`config.mk`:
```
export PLATFORM = asap7
export DESIGN_NAME = ram_master
export DESIGN_NICKNAME = d
export VERILOG_FILES = /design/src/rtl/ram_master_pkg.sv /design/src/rtl/ram_master.sv
export SDC_FILE = /design/constraint.sdc
export NUM_CORES = 1
export LEC_CHECK = 0
export BUFFER_PORTS_ARGS = -buffer_cell BUFx2_ASAP7_75t_R
export CORE_ASPECT_RATIO = 1.2
export CORE_MARGIN = 2.5
export CORE_UTILIZATION = 35
export CORNER = TC
export CTS_CLUSTER_SIZE = 8
export DETAILED_ROUTE_END_ITERATION = 12
export REMOVE_ABC_BUFFERS = 1
export SETUP_SLACK_MARGIN = 30.0
export SYNTH_ARGS = -nofsm -noshare
export SYNTH_HDL_FRONTEND = slang
export SYNTH_SLANG_ARGS = --single-unit
export TNS_END_PERCENT = 100
```
`constraint.sdc`:
```
# times in ps, capacitances in fF
create_clock -name clk -period 341 [get_ports clk]
set_clock_uncertainty 5 [all_clocks]
set_input_delay 85.25 -clock clk [delete_from_list [all_inputs] [get_ports clk]]
set_output_delay 85.25 -clock clk [all_outputs]
set_load 2 [all_outputs]
```
`src/rtl/ram_master_pkg.sv`:
```
// Shared definitions for the RAM strobe initiator: FSM state encoding,
// default bus geometry and the address range helper.
package ram_master_pkg;

  localparam int RM_AW    = 6;
  localparam int RM_DW    = 8;
  localparam int RM_DEPTH = 4;

  typedef enum logic [2:0] {
    ST_IDLE,
    ST_SETUP,
    ST_STROBE,
    ST_SAMPLE,
    ST_RELEASE
  } rm_state_t;

  function automatic logic addr_in_range(input logic [31:0] a, input int depth);
    return (a < 32'(depth));
  endfunction

endpackage

```
`src/rtl/ram_master.sv`:
```
// Initiator for the asynchronous RAM strobe interface: one request at a time,
// sequenced as SETUP/STROBE/(SAMPLE)/RELEASE. Optional macro RAM_MASTER_RANGE_EN
// short-circuits out-of-range requests with err=1 and no RAM strobes.
module ram_master
  import ram_master_pkg::*;
#(
  parameter int AW    = RM_AW,
  parameter int DW    = RM_DW,
  parameter int DEPTH = RM_DEPTH
) (
  input  logic          clk,
  input  logic          rst_n,
  input  logic          req,
  input  logic          we,
  input  logic [AW-1:0] addr,
  input  logic [DW-1:0] wdata,
  output logic          ready,
  output logic          done,
  output logic [DW-1:0] rdata,
  output logic          err,
  output logic [AW-1:0] ram_addr,
  output logic [DW-1:0] ram_din,
  output logic          ram_read,
  output logic          ram_write,
  output logic          ram_ena,
  input  logic [DW-1:0] ram_data
);

  rm_state_t     state_reg;
  logic          we_reg;
  logic          ready_reg;
  logic          done_reg;
  logic [DW-1:0] rdata_reg;
  logic [AW-1:0] ram_addr_reg;
  logic [DW-1:0] ram_din_reg;
  logic          ram_read_reg;
  logic          ram_write_reg;
  logic          ram_ena_reg;

`ifdef RAM_MASTER_RANGE_EN
  logic err_reg;
  assign err = err_reg;
`else
  logic unused_depth;
  assign unused_depth = (DEPTH > 0);
  assign err          = 1'b0;
`endif

  // Every output is driven straight from a flop so the RAM never sees a glitch.
  always_ff @(posedge clk) begin
    if (!rst_n) begin
      state_reg     <= ST_IDLE;
      we_reg        <= 1'b0;
      ready_reg     <= 1'b1;
      done_reg      <= 1'b0;
      rdata_reg     <= '0;
      ram_addr_reg  <= '0;
      ram_din_reg   <= '0;
      ram_read_reg  <= 1'b0;
      ram_write_reg <= 1'b0;
      ram_ena_reg   <= 1'b1;
`ifdef RAM_MASTER_RANGE_EN
      err_reg       <= 1'b0;
`endif
    end else begin
      done_reg <= 1'b0;
      case (state_reg)
        ST_IDLE: begin
          if (req) begin
            ready_reg <= 1'b0;
            we_reg    <= we;
`ifdef RAM_MASTER_RANGE_EN
            if (!addr_in_range(32'(addr), DEPTH)) begin
              state_reg <= ST_RELEASE;
              done_reg  <= 1'b1;
              err_reg   <= 1'b1;
            end else
`endif
            begin
              state_reg    <= ST_SETUP;
              ram_addr_reg <= addr;
              if (we) begin
                // Write strobe must already be high when ena falls next cycle.
                ram_din_reg   <= wdata;
                ram_write_reg <= 1'b1;
                ram_ena_reg   <= 1'b1;
              end else begin
                ram_ena_reg  <= 1'b0;
                ram_read_reg <= 1'b0;
              end
            end
          end
        end

        ST_SETUP: begin
          state_reg <= ST_STROBE;
          if (we_reg) ram_ena_reg  <= 1'b0;
          else        ram_read_reg <= 1'b1;
        end

        ST_STROBE: begin
          if (we_reg) begin
            state_reg     <= ST_RELEASE;
            ram_ena_reg   <= 1'b1;
            ram_write_reg <= 1'b0;
            done_reg      <= 1'b1;
          end else begin
            state_reg <= ST_SAMPLE;
          end
        end

        ST_SAMPLE: begin
          // The RAM has been driving the bus for a full cycle by now.
          rdata_reg    <= ram_data;
          state_reg    <= ST_RELEASE;
          ram_read_reg <= 1'b0;
          ram_ena_reg  <= 1'b1;
          done_reg     <= 1'b1;
        end

        ST_RELEASE: begin
          state_reg <= ST_IDLE;
          ready_reg <= 1'b1;
`ifdef RAM_MASTER_RANGE_EN
          err_reg   <= 1'b0;
`endif
        end

        default: begin
          state_reg     <= ST_IDLE;
          ready_reg     <= 1'b1;
          ram_read_reg  <= 1'b0;
          ram_write_reg <= 1'b0;
          ram_ena_reg   <= 1'b1;
        end
      endcase
    end
  end

  assign ready     = ready_reg;
  assign done      = done_reg;
  assign rdata     = rdata_reg;
  assign ram_addr  = ram_addr_reg;
  assign ram_din   = ram_din_reg;
  assign ram_read  = ram_read_reg;
  assign ram_write = ram_write_reg;
  assign ram_ena   = ram_ena_reg;

endmodule

```
==> results.md, run 1 <==
Setup path:
- The setup slack of the most critical reg-to-reg path is approximately 73 ps.
- The critical register-to-register path startpoint is state_reg[2].
- The destination of the worst register-to-register timing path is rdata[3].
- The arrival time at the worst endpoint is approximately 300 ps.
- The worst setup path is captured at a flop.
- The worst setup path is of the reg -> reg kind.
- The worst setup path is launched from a flop.
- The maximum net fanout on the critical path is 16.
- STA puts the critical path data required time at ~370 ps.
- The worst register-to-register path has a depth of 4.

Clocking:
- The clock reaches the later pin of the worst-skew pair after approximately 50 ps.
- Clock tree synthesis inserted a total of 5 buffers.
- The clock net in this run drives a total of 31 sinks.
- The root cell of the clock tree is BUFx2.
- The TritonCTS clock tree is done.
- The post-CTS clock slew at the launch and capture registers of the worst setup and hold paths is between 30 and 40 ps.
- The number of gates resized after CTS is 0.
- The H-tree level count is 2.
- The number of buffers inserted to repair setup after CTS is 0.
- The number of buffers on the longest clock path is 2.
- Buffers inserted to repair hold after CTS numbered 0.

Floorplanning:
- The die is ~12 um wide.
- The die covers approximately 160 um2.
- The floorplan step set the die height to 13.24 um.
- The effective utilization at floorplan is a little under two fifths.
- The top-level I/O count is 54.
- The number of standard-cell rows in the floorplan is 29.
- The floorplan core area is 53.28 um2.

Route:
- In this run the remaining antenna-violating nets after routing total 0.
- The number of vias per cell after detailed routing is approximately 5.4.
- Wires add up to around 460 um.
- The detailed router's first-iteration violation count is 18.
- The routed layout has roughly 1400 vias.
- The number of search-and-repair iterations in the first detailed-routing pass is 4.
- For this run, design rule violations remaining after detail routing come to 0.
- After detailed routing, the average wire length per cell comes to about 1.7 um.

Power and ir drop:
- IR analysis of the VDD net gives a maximum drop of around 0.0024 V.
- The total power per unit cell area is between 10000 and 15000 nW/um2.
- The total leakage power is around 22 nW.
- The post-layout total power is 0.0002743 W.

Synthesis:
- The simple-gate share of the synthesized area is ~16%.
- Counting distinct cell types in the post-synthesis netlist gives 21.
- By area, the combinational part of the netlist is dominated by compound AO/OA/AOI/OAI gates.
- The number of warnings printed during yosys synthesis is 1.
- The compound-gate portion of the synthesized area is between 20% and 30%.
- After Yosys synthesis, full adders, half adders and majority gates account for 0% of the synthesized area.
- The mean area per synthesized cell is roughly 0.13 um2.
- In this run the cell area of the synthesized design comes to roughly 20 um2.
- Of the total synthesized cell area, the portion taken by XOR and XNOR cells is 0.8106%.
- In the synthesized netlist, the number of instances is 157.
- The post-synthesis sequential area ratio is a little under half.
- The synthesized design contains 31 register bits.

Timing:
- The final setup violation count is 0.
- The final number of max-transition violations is 0.
- The count of final hold-check violations is 0.
- The final cycle utilization of the critical path is about four fifths.
- Summed over all failing endpoints, the final setup total negative slack is 0 ps.
- Measured against its own limit, the worst slew margin works out to between 50 and 60%.
- The maximum clock frequency is 3.738 GHz.
- The hold slack is between 50 and 60 ps.
- Subtracting the final worst setup slack from the clock period gives around 270 ps.
- Setup repair after global routing left no endpoint under its margin.
- The actual slew at the worst max-slew pin is between 100 and 150 ps.

Hold path:
- The instance count along the most critical hold path is 2.
- The worst hold path begins at addr[5].
- For hold timing, the worst endpoint is ram_addr[5].
- The classification of the worst-slack hold path is in -> reg.

GRT:
- The total congestion overflow after global routing is 0.
- Entering global routing, the biggest net connects 33 pins.
- The global-route track usage on M3 is 5.603%.
- The M4 track utilization from global routing is ~3.4%.
- The first global-routing pass estimated 702 um of wire.
- The M2 track demand over resource is 6.526%.
- The number of global-route vias before repair is 1428.
- The total global-route track usage is under 10%.
- After global routing, the most crowded layer is M2.

Layout:
- The number of filler instances in the final layout is 283.
- In the final design database the tool counted about 230 nets.
- In the final layout, flip-flops and latches occupy ~9.0 um2.
- 0 antenna diodes ended up in the layout.
- The fraction of layout cells with a size suffix above 1 is a little under half.
- The combined area of the multi-input logic cells is roughly 8.0 um2.
- The area growth from synthesis to layout is 26.53%.
- Once layout is complete, the cells apart from fillers number between 200 and 300.

Placed design:
- The port buffer count is 52.
- The placer congestion estimate is approximately 0.5.
- Including well taps, the total number of placed cells is ~250.
- The HPWL after detailed placement is between 300 and 400 um.

Job:
- The max-capacitance violation count is 0.

Run status:
- The flow ran to the end, and the final reports show no timing, DRC or antenna violations.
==> kinds of logic (layout without fill, tap and decap cells) <==
logic type | Yosys count | count (layout)
flops | 31 | 31
simple gates | 34 | 34
xor+xnor | 1 | 1
buf+inv | 46 | 93
other cells | 1 | 1
compound gates | 44 | 44
==> power breakdown <==
group,switching (W),internal [W]
registers,0.00000775,0.000120
clock network,0.0000361,0.0000515
logic,0.0000274,0.0000311
==> layout make-up <==
cell class | instances | area share, %
multi-input cells | 79 | 31.80
repair buffers | 53 | 15.49
flip-flops and latches | 31 | 36.11
well taps | 58 | 6.756
inverters | 32 | 5.766
tie cells | 1 | 0.1747
clock buffers | 8 | 3.902
==> cell usage in the layout (no fill, tap or decap) <==
cell type / n
INVx1: 31
OA21x2: 4
NAND2x1: 18
NAND2x2: 1
AND2x2: 2
INVx4: 1
AND3x1: 4
OR3x1: 2
DFFHQNx1: 31
XOR2x2: 1
TIELOx1: 1
AO32x1: 1
AO21x1: 13
NOR2x1: 2
BUFx10: 3
AND4x1: 5
BUFx2: 57
BUFx3: 1
OA211x2: 25
AOI21x1: 1
==> how the worst max path moves through the flow <==
stage | start | to | slack [ps] | cells past startpoint
2_1_floorplan | state_reg[1] | ram_read | 62 | 4
3_3_place_gp | state_reg[2] | rdata[7] | 79 | 4
3_5_place_dp | state_reg[2] | rdata[5] | 78 | 4
4_1_cts | state_reg[2] | rdata[3] | 74 | 4
5_1_grt | state_reg[2] | rdata[3] | 60 | 4
6_report | state_reg[2] | rdata[3] | 73 | 4
==> critical path, stage by stage (launching register included) <==
cell and delay, ps:
DFFHQNx1 97, INVx1 17, OR3x1 76, NAND2x1 26, OA211x2 30
==> metrics by stage <==
stage          area, um2  util (%)  worst slack (ps)
4_1_cts            25.03     46.99             73.89
2_1_floorplan      18.49         -             62.01
6_report           25.03     46.99             73.46
3_3_place_gp       24.06     45.16             79.32
5_1_grt            25.03     46.99             60.15
3_5_place_dp       24.06     45.16             77.66
==> synthesized netlist by cell type <==
master	number	share of area, %
AOI21x1	1	0.59
OA21x2	4	2.1
NAND2x1	18	8.0
BUFx6f	2	1.5
AO21x1	13	5.7
XOR2x2	1	0.81
BUFx2	7	2.6
OA211x2	25	15
DFFHQNx1	31	46
INVx1	31	6.9
AO32x1	1	0.59
BUFx4f	2	1.2
NAND2x2	1	0.74
INVx4	1	0.44
AND2x2	2	0.88
AND4x1	5	2.6
AND3x1	4	1.8
BUFx3	3	1.3
OR3x1	2	0.88
NOR2x1	2	0.88
TIELOx1	1	0.22
==> per-layer routing <==
metal,up-vias,wire (um)
M4,31,73
M1,601,-
M5,0,46
M3,78,183
M2,707,152
M7,-,0
M6,0,0
Note: power is estimated with default switching activity, not from simulation.
==> run 2, diff against run 1 <==
Settings changed: ABC_AREA set to 1.
Clock period 341 ps to 233 ps, I/O delays scaled along.
==> run 2 against run 1 <==
Against the previous run: core utilization rose by 6.3 points; final cell count increased by 21%; critical path depth is 1 higher; clock-buffer cell count down 2; wire length up 20%; cell area grew 26%; via count grew 20%.
==> results.md, run 2 <==
Route:
- For this block, the initial DRC count from the detailed router was 15.
- Summing over every cut layer, the via total after detailed routing is 1699.
- The sum of routed wire length over all layers is ~550 um.
- The wire length on M3 is around 250 um.
- Once detail routing completed, the nets flagged for antenna violations numbered 0.
- The final routed wire length divided by cell count is 1.722 um.
- For this run, the detailed router's first-pass iteration total came to 3.
- In the routed design, unresolved DRC markers number 0.
- Wire segments on M4 add up to 71 um in the final route.
- In the final routing, the length of wire on M2 measures 185 um.
- The number of vias per cell after detailed routing is around 5.4.

Timing:
- Based on the critical path, the design can be clocked at up to around 4.6 GHz.
- The count of final hold-check violations was 0.
- The worst path in the final design needs a cycle of ~220 ps, including I/O delays and setup.
- The final cycle utilization of the critical path is around 93%.
- Setup total negative slack on the finished layout was measured at 0 ps.
- The final setup violation count is 0.
- For the pin with the worst max-slew slack, the measured transition is 54.34 ps.
- Setup repair after global routing could not meet its margin everywhere.
- The headroom to the max-slew limit is around 83%.
- The final number of max-transition violations was 0.

GRT:
- The wire length of the first global-routing pass is 807 um.
- The total congestion overflow after global routing is 0.
- The number of global-route vias before repair is between 1500 and 2000.
- The largest net degree at the start of global routing is 22.
- Global routing used 3.943% of the available tracks.

Floorplanning:
- The die covers between 150 and 200 um2.
- During I/O placement, the number of pins put on the boundary was 54.
- The floorplan core area is just under 60 um2.
- The overall die height is 13.58 um.
- The effective utilization at floorplan is 36.30%.
- The floorplan has 31 rows.
- Measured along the x axis, the die boundary spans about 12 um.

Synthesis:
- After synthesis, the share of flip-flops with an asynchronous set or reset is 0%.
- For this run, the leading register cell type out of synthesis is DFFHQNx1.
- The largest area contributor in the synthesized netlist is DFFHQNx1.
- Synthesis inferred 31 register bits.
- In this run, distinct cell masters in the synthesized netlist total 24.
- The post-synthesis sequential area ratio is a little over two fifths.
- The mean area per synthesized cell is approximately 0.13 um2.
- By area the synthesized netlist is led by DFFHQNx1 (42%), OA21x2 (14%), INVx1 (6.7%).
- The number of warnings printed during yosys synthesis is 1.
- The dominant cell by count in the synthesized netlist is INVx1.
- Synthesis produced a netlist whose cell count is ~170.
- Sorting the synthesized cells by how often they occur yields INVx1 (33), DFFHQNx1 (31), OA21x2 (29).
- Summed over its instances, the top area cell type makes up between 40% and 50% of the synthesized netlist area.
- The post-synthesis cell area is roughly 21 um2.

Setup path:
- Together, buffers and inverters on the worst path number 0.
- The critical setup path kind is reg -> reg.
- The maximum net fanout on the critical path is 4.
- The startpoint kind of the worst setup timing path is a flop.
- The largest single stage delay on the critical path is approximately 80 ps.
- For the worst setup path, the data arrival time is 252 ps.
- Walking the worst path, the cells encountered are NAND2x2, NOR2x2, NAND2x1, OA21x2, OA21x2.
- Broken down by cell family, the worst path's largest delay share belongs to flip-flops.
- The largest individual stage delay along the critical path comes from the cell DFFHQNx2.
- The worst setup path is captured at a flop.
- At the worst endpoint, the required time is about 270 ps.
- The cell that appears most often on the critical path is OA21x2.

Layout:
- The library cell used most frequently in the layout, excluding fill and tap cells, is BUFx3.
- 0 antenna diodes ended up in the layout.
- Once layout is complete, the utilization of the core stands at a little over half.
- In the final layout, the share of cells above drive strength 1 is between 60% and 70%.
- The cell area after layout is approximately 32 um2.
- In the final design database the tool counted 281 nets.
- In the layout the commonest cells are BUFx3 (52), BUFx2 (31), INVx1 (29), OA21x2 (29), DFFHQNx1 (28).
- The area growth from synthesis to layout is 46.95%.

Placed design:
- Input and output buffers added on the ports amount to 52.
- Routability-driven placement finished with a final weighted congestion of around 0.5.
- Once placement finished, the instance area stood at around 27 um2.
- The HPWL after detailed placement is a little over 400 um.

Clocking:
- The number of buffers on the longest clock path is 2.
- The TritonCTS clock tree is done.
- The clock latency reported for the late side of the worst-skew pair is 50 ps.
- TritonCTS created 5 clock buffers.
- The post-CTS clock slew at the launch and capture registers of the worst setup and hold paths is 31 ps.
- The hold-fix buffer count after cts is 0.
- The root cell of the clock tree is BUFx2.
- The total clock sinks is 31.
- The H-tree was split into 2 levels.

Run status:
- The flow ran to the end, and the final reports show no timing, DRC or antenna violations.

Power and ir drop:
- Summed over all cells, the static leakage comes to between 30 and 40 nW.
- IR analysis of the VDD net gives a maximum drop of 0.002805 V.
- The total power per unit cell area is 17680 nW/um2.

Hold path:
- The tightest min-delay check is of the in -> reg type.

Job:
- The max-capacitance violation count is 0.
==> run 2: changes by cell type after synthesis, sizes merged, moves of 5 or more <==
| cell | before | now |
|---|---|---|
| OA211 | 25 | 11 |
| OR4 | 0 | 8 |
| NOR2 | 2 | 10 |
| AO21 | 13 | 3 |
| AND4 | 5 | 0 |
| NAND2 | 19 | 10 |
| OAI21 | 0 | 5 |
| OA21 | 4 | 29 |
==> run 2: repair_timing <==
action                                  CTS  global route
pin swaps                                 8             8
endpoints found under the setup margin   53            54
gates resized for setup                  34            18
setup buffers                            17            11
gates cloned                              1             0
hold endpoints to repair                  0             0
==> run 2: stage by stage <==
| stage | power (W) | hold slack, ps | cells | setup WS (ps) |
|---|---|---|---|---|
| after floorplan | 0.0003488 | 46.38 | 158 | -34.70 |
| after global routing | 0.0005797 | 15.46 | 317 | 8.955 |
| final | 0.0005585 | 20.59 | 317 | 15.26 |
| after CTS | 0.0005220 | 18.99 | 306 | 12.88 |
| after global placement | 0.0004089 | 48.02 | 281 | 1.695 |
| after detailed placement | 0.0004086 | 48.40 | 281 | 4.096 |
==> run 2: final timing paths <==
path / from / endpoint / slack (ps) / cells after the start
max: state_reg[1] / ram_din[6] / 15 / 5
min: addr[5] / ram_addr[5] / 21 / 2
max reg2reg: state_reg[1] / ram_din[6] / 15 / 5
min reg2reg: ram_write / ram_write / 60 / 2
==> run 2: area by class of cell <==
cell class | count | area (um2)
flip-flops and latches | 31 | 9.083
multi-input cells | 91 | 10.12
well taps | 62 | 1.808
clock buffers | 6 | 0.4374
fillers | 331 | 27.63
clock inverters | 1 | 0.07290
tie cells | 1 | 0.04374
repair buffers | 89 | 8.238
inverters | 36 | 1.779
==> run 2: cell families (layout without fill, tap and decap cells) <==
family / Yosys count / after routing / synth area share (%)
and+or+nand+nor: 37 / 38 / 18.32
AOI/OAI and AO/OA: 53 / 53 / 26.39
buffers and inverters: 46 / 132 / 13.03
DFF: 31 / 31 / 42.06
other: 1 / 1 / 0.2035
==> run 2: power breakdown <==
group	switching (W)	leakage, nW	internal (W)	total [W]
logic	0.000124	24.9	0.000144	0.000268
clock network	0.0000531	0.486	0.0000279	0.0000810
registers	0.0000131	7.08	0.000196	0.000209
==> run 2: per-layer routing <==
metal | vias to the layer above | share of wire [%] | track usage (%)
M7 | - | 0 | 0
M6 | 0 | 0 | 0
M5 | 0 | 7.5 | 2.139
M4 | 33 | 13 | 3.309
M3 | 90 | 45 | 7.418
M2 | 862 | 34 | 6.671
M1 | 714 | - | -
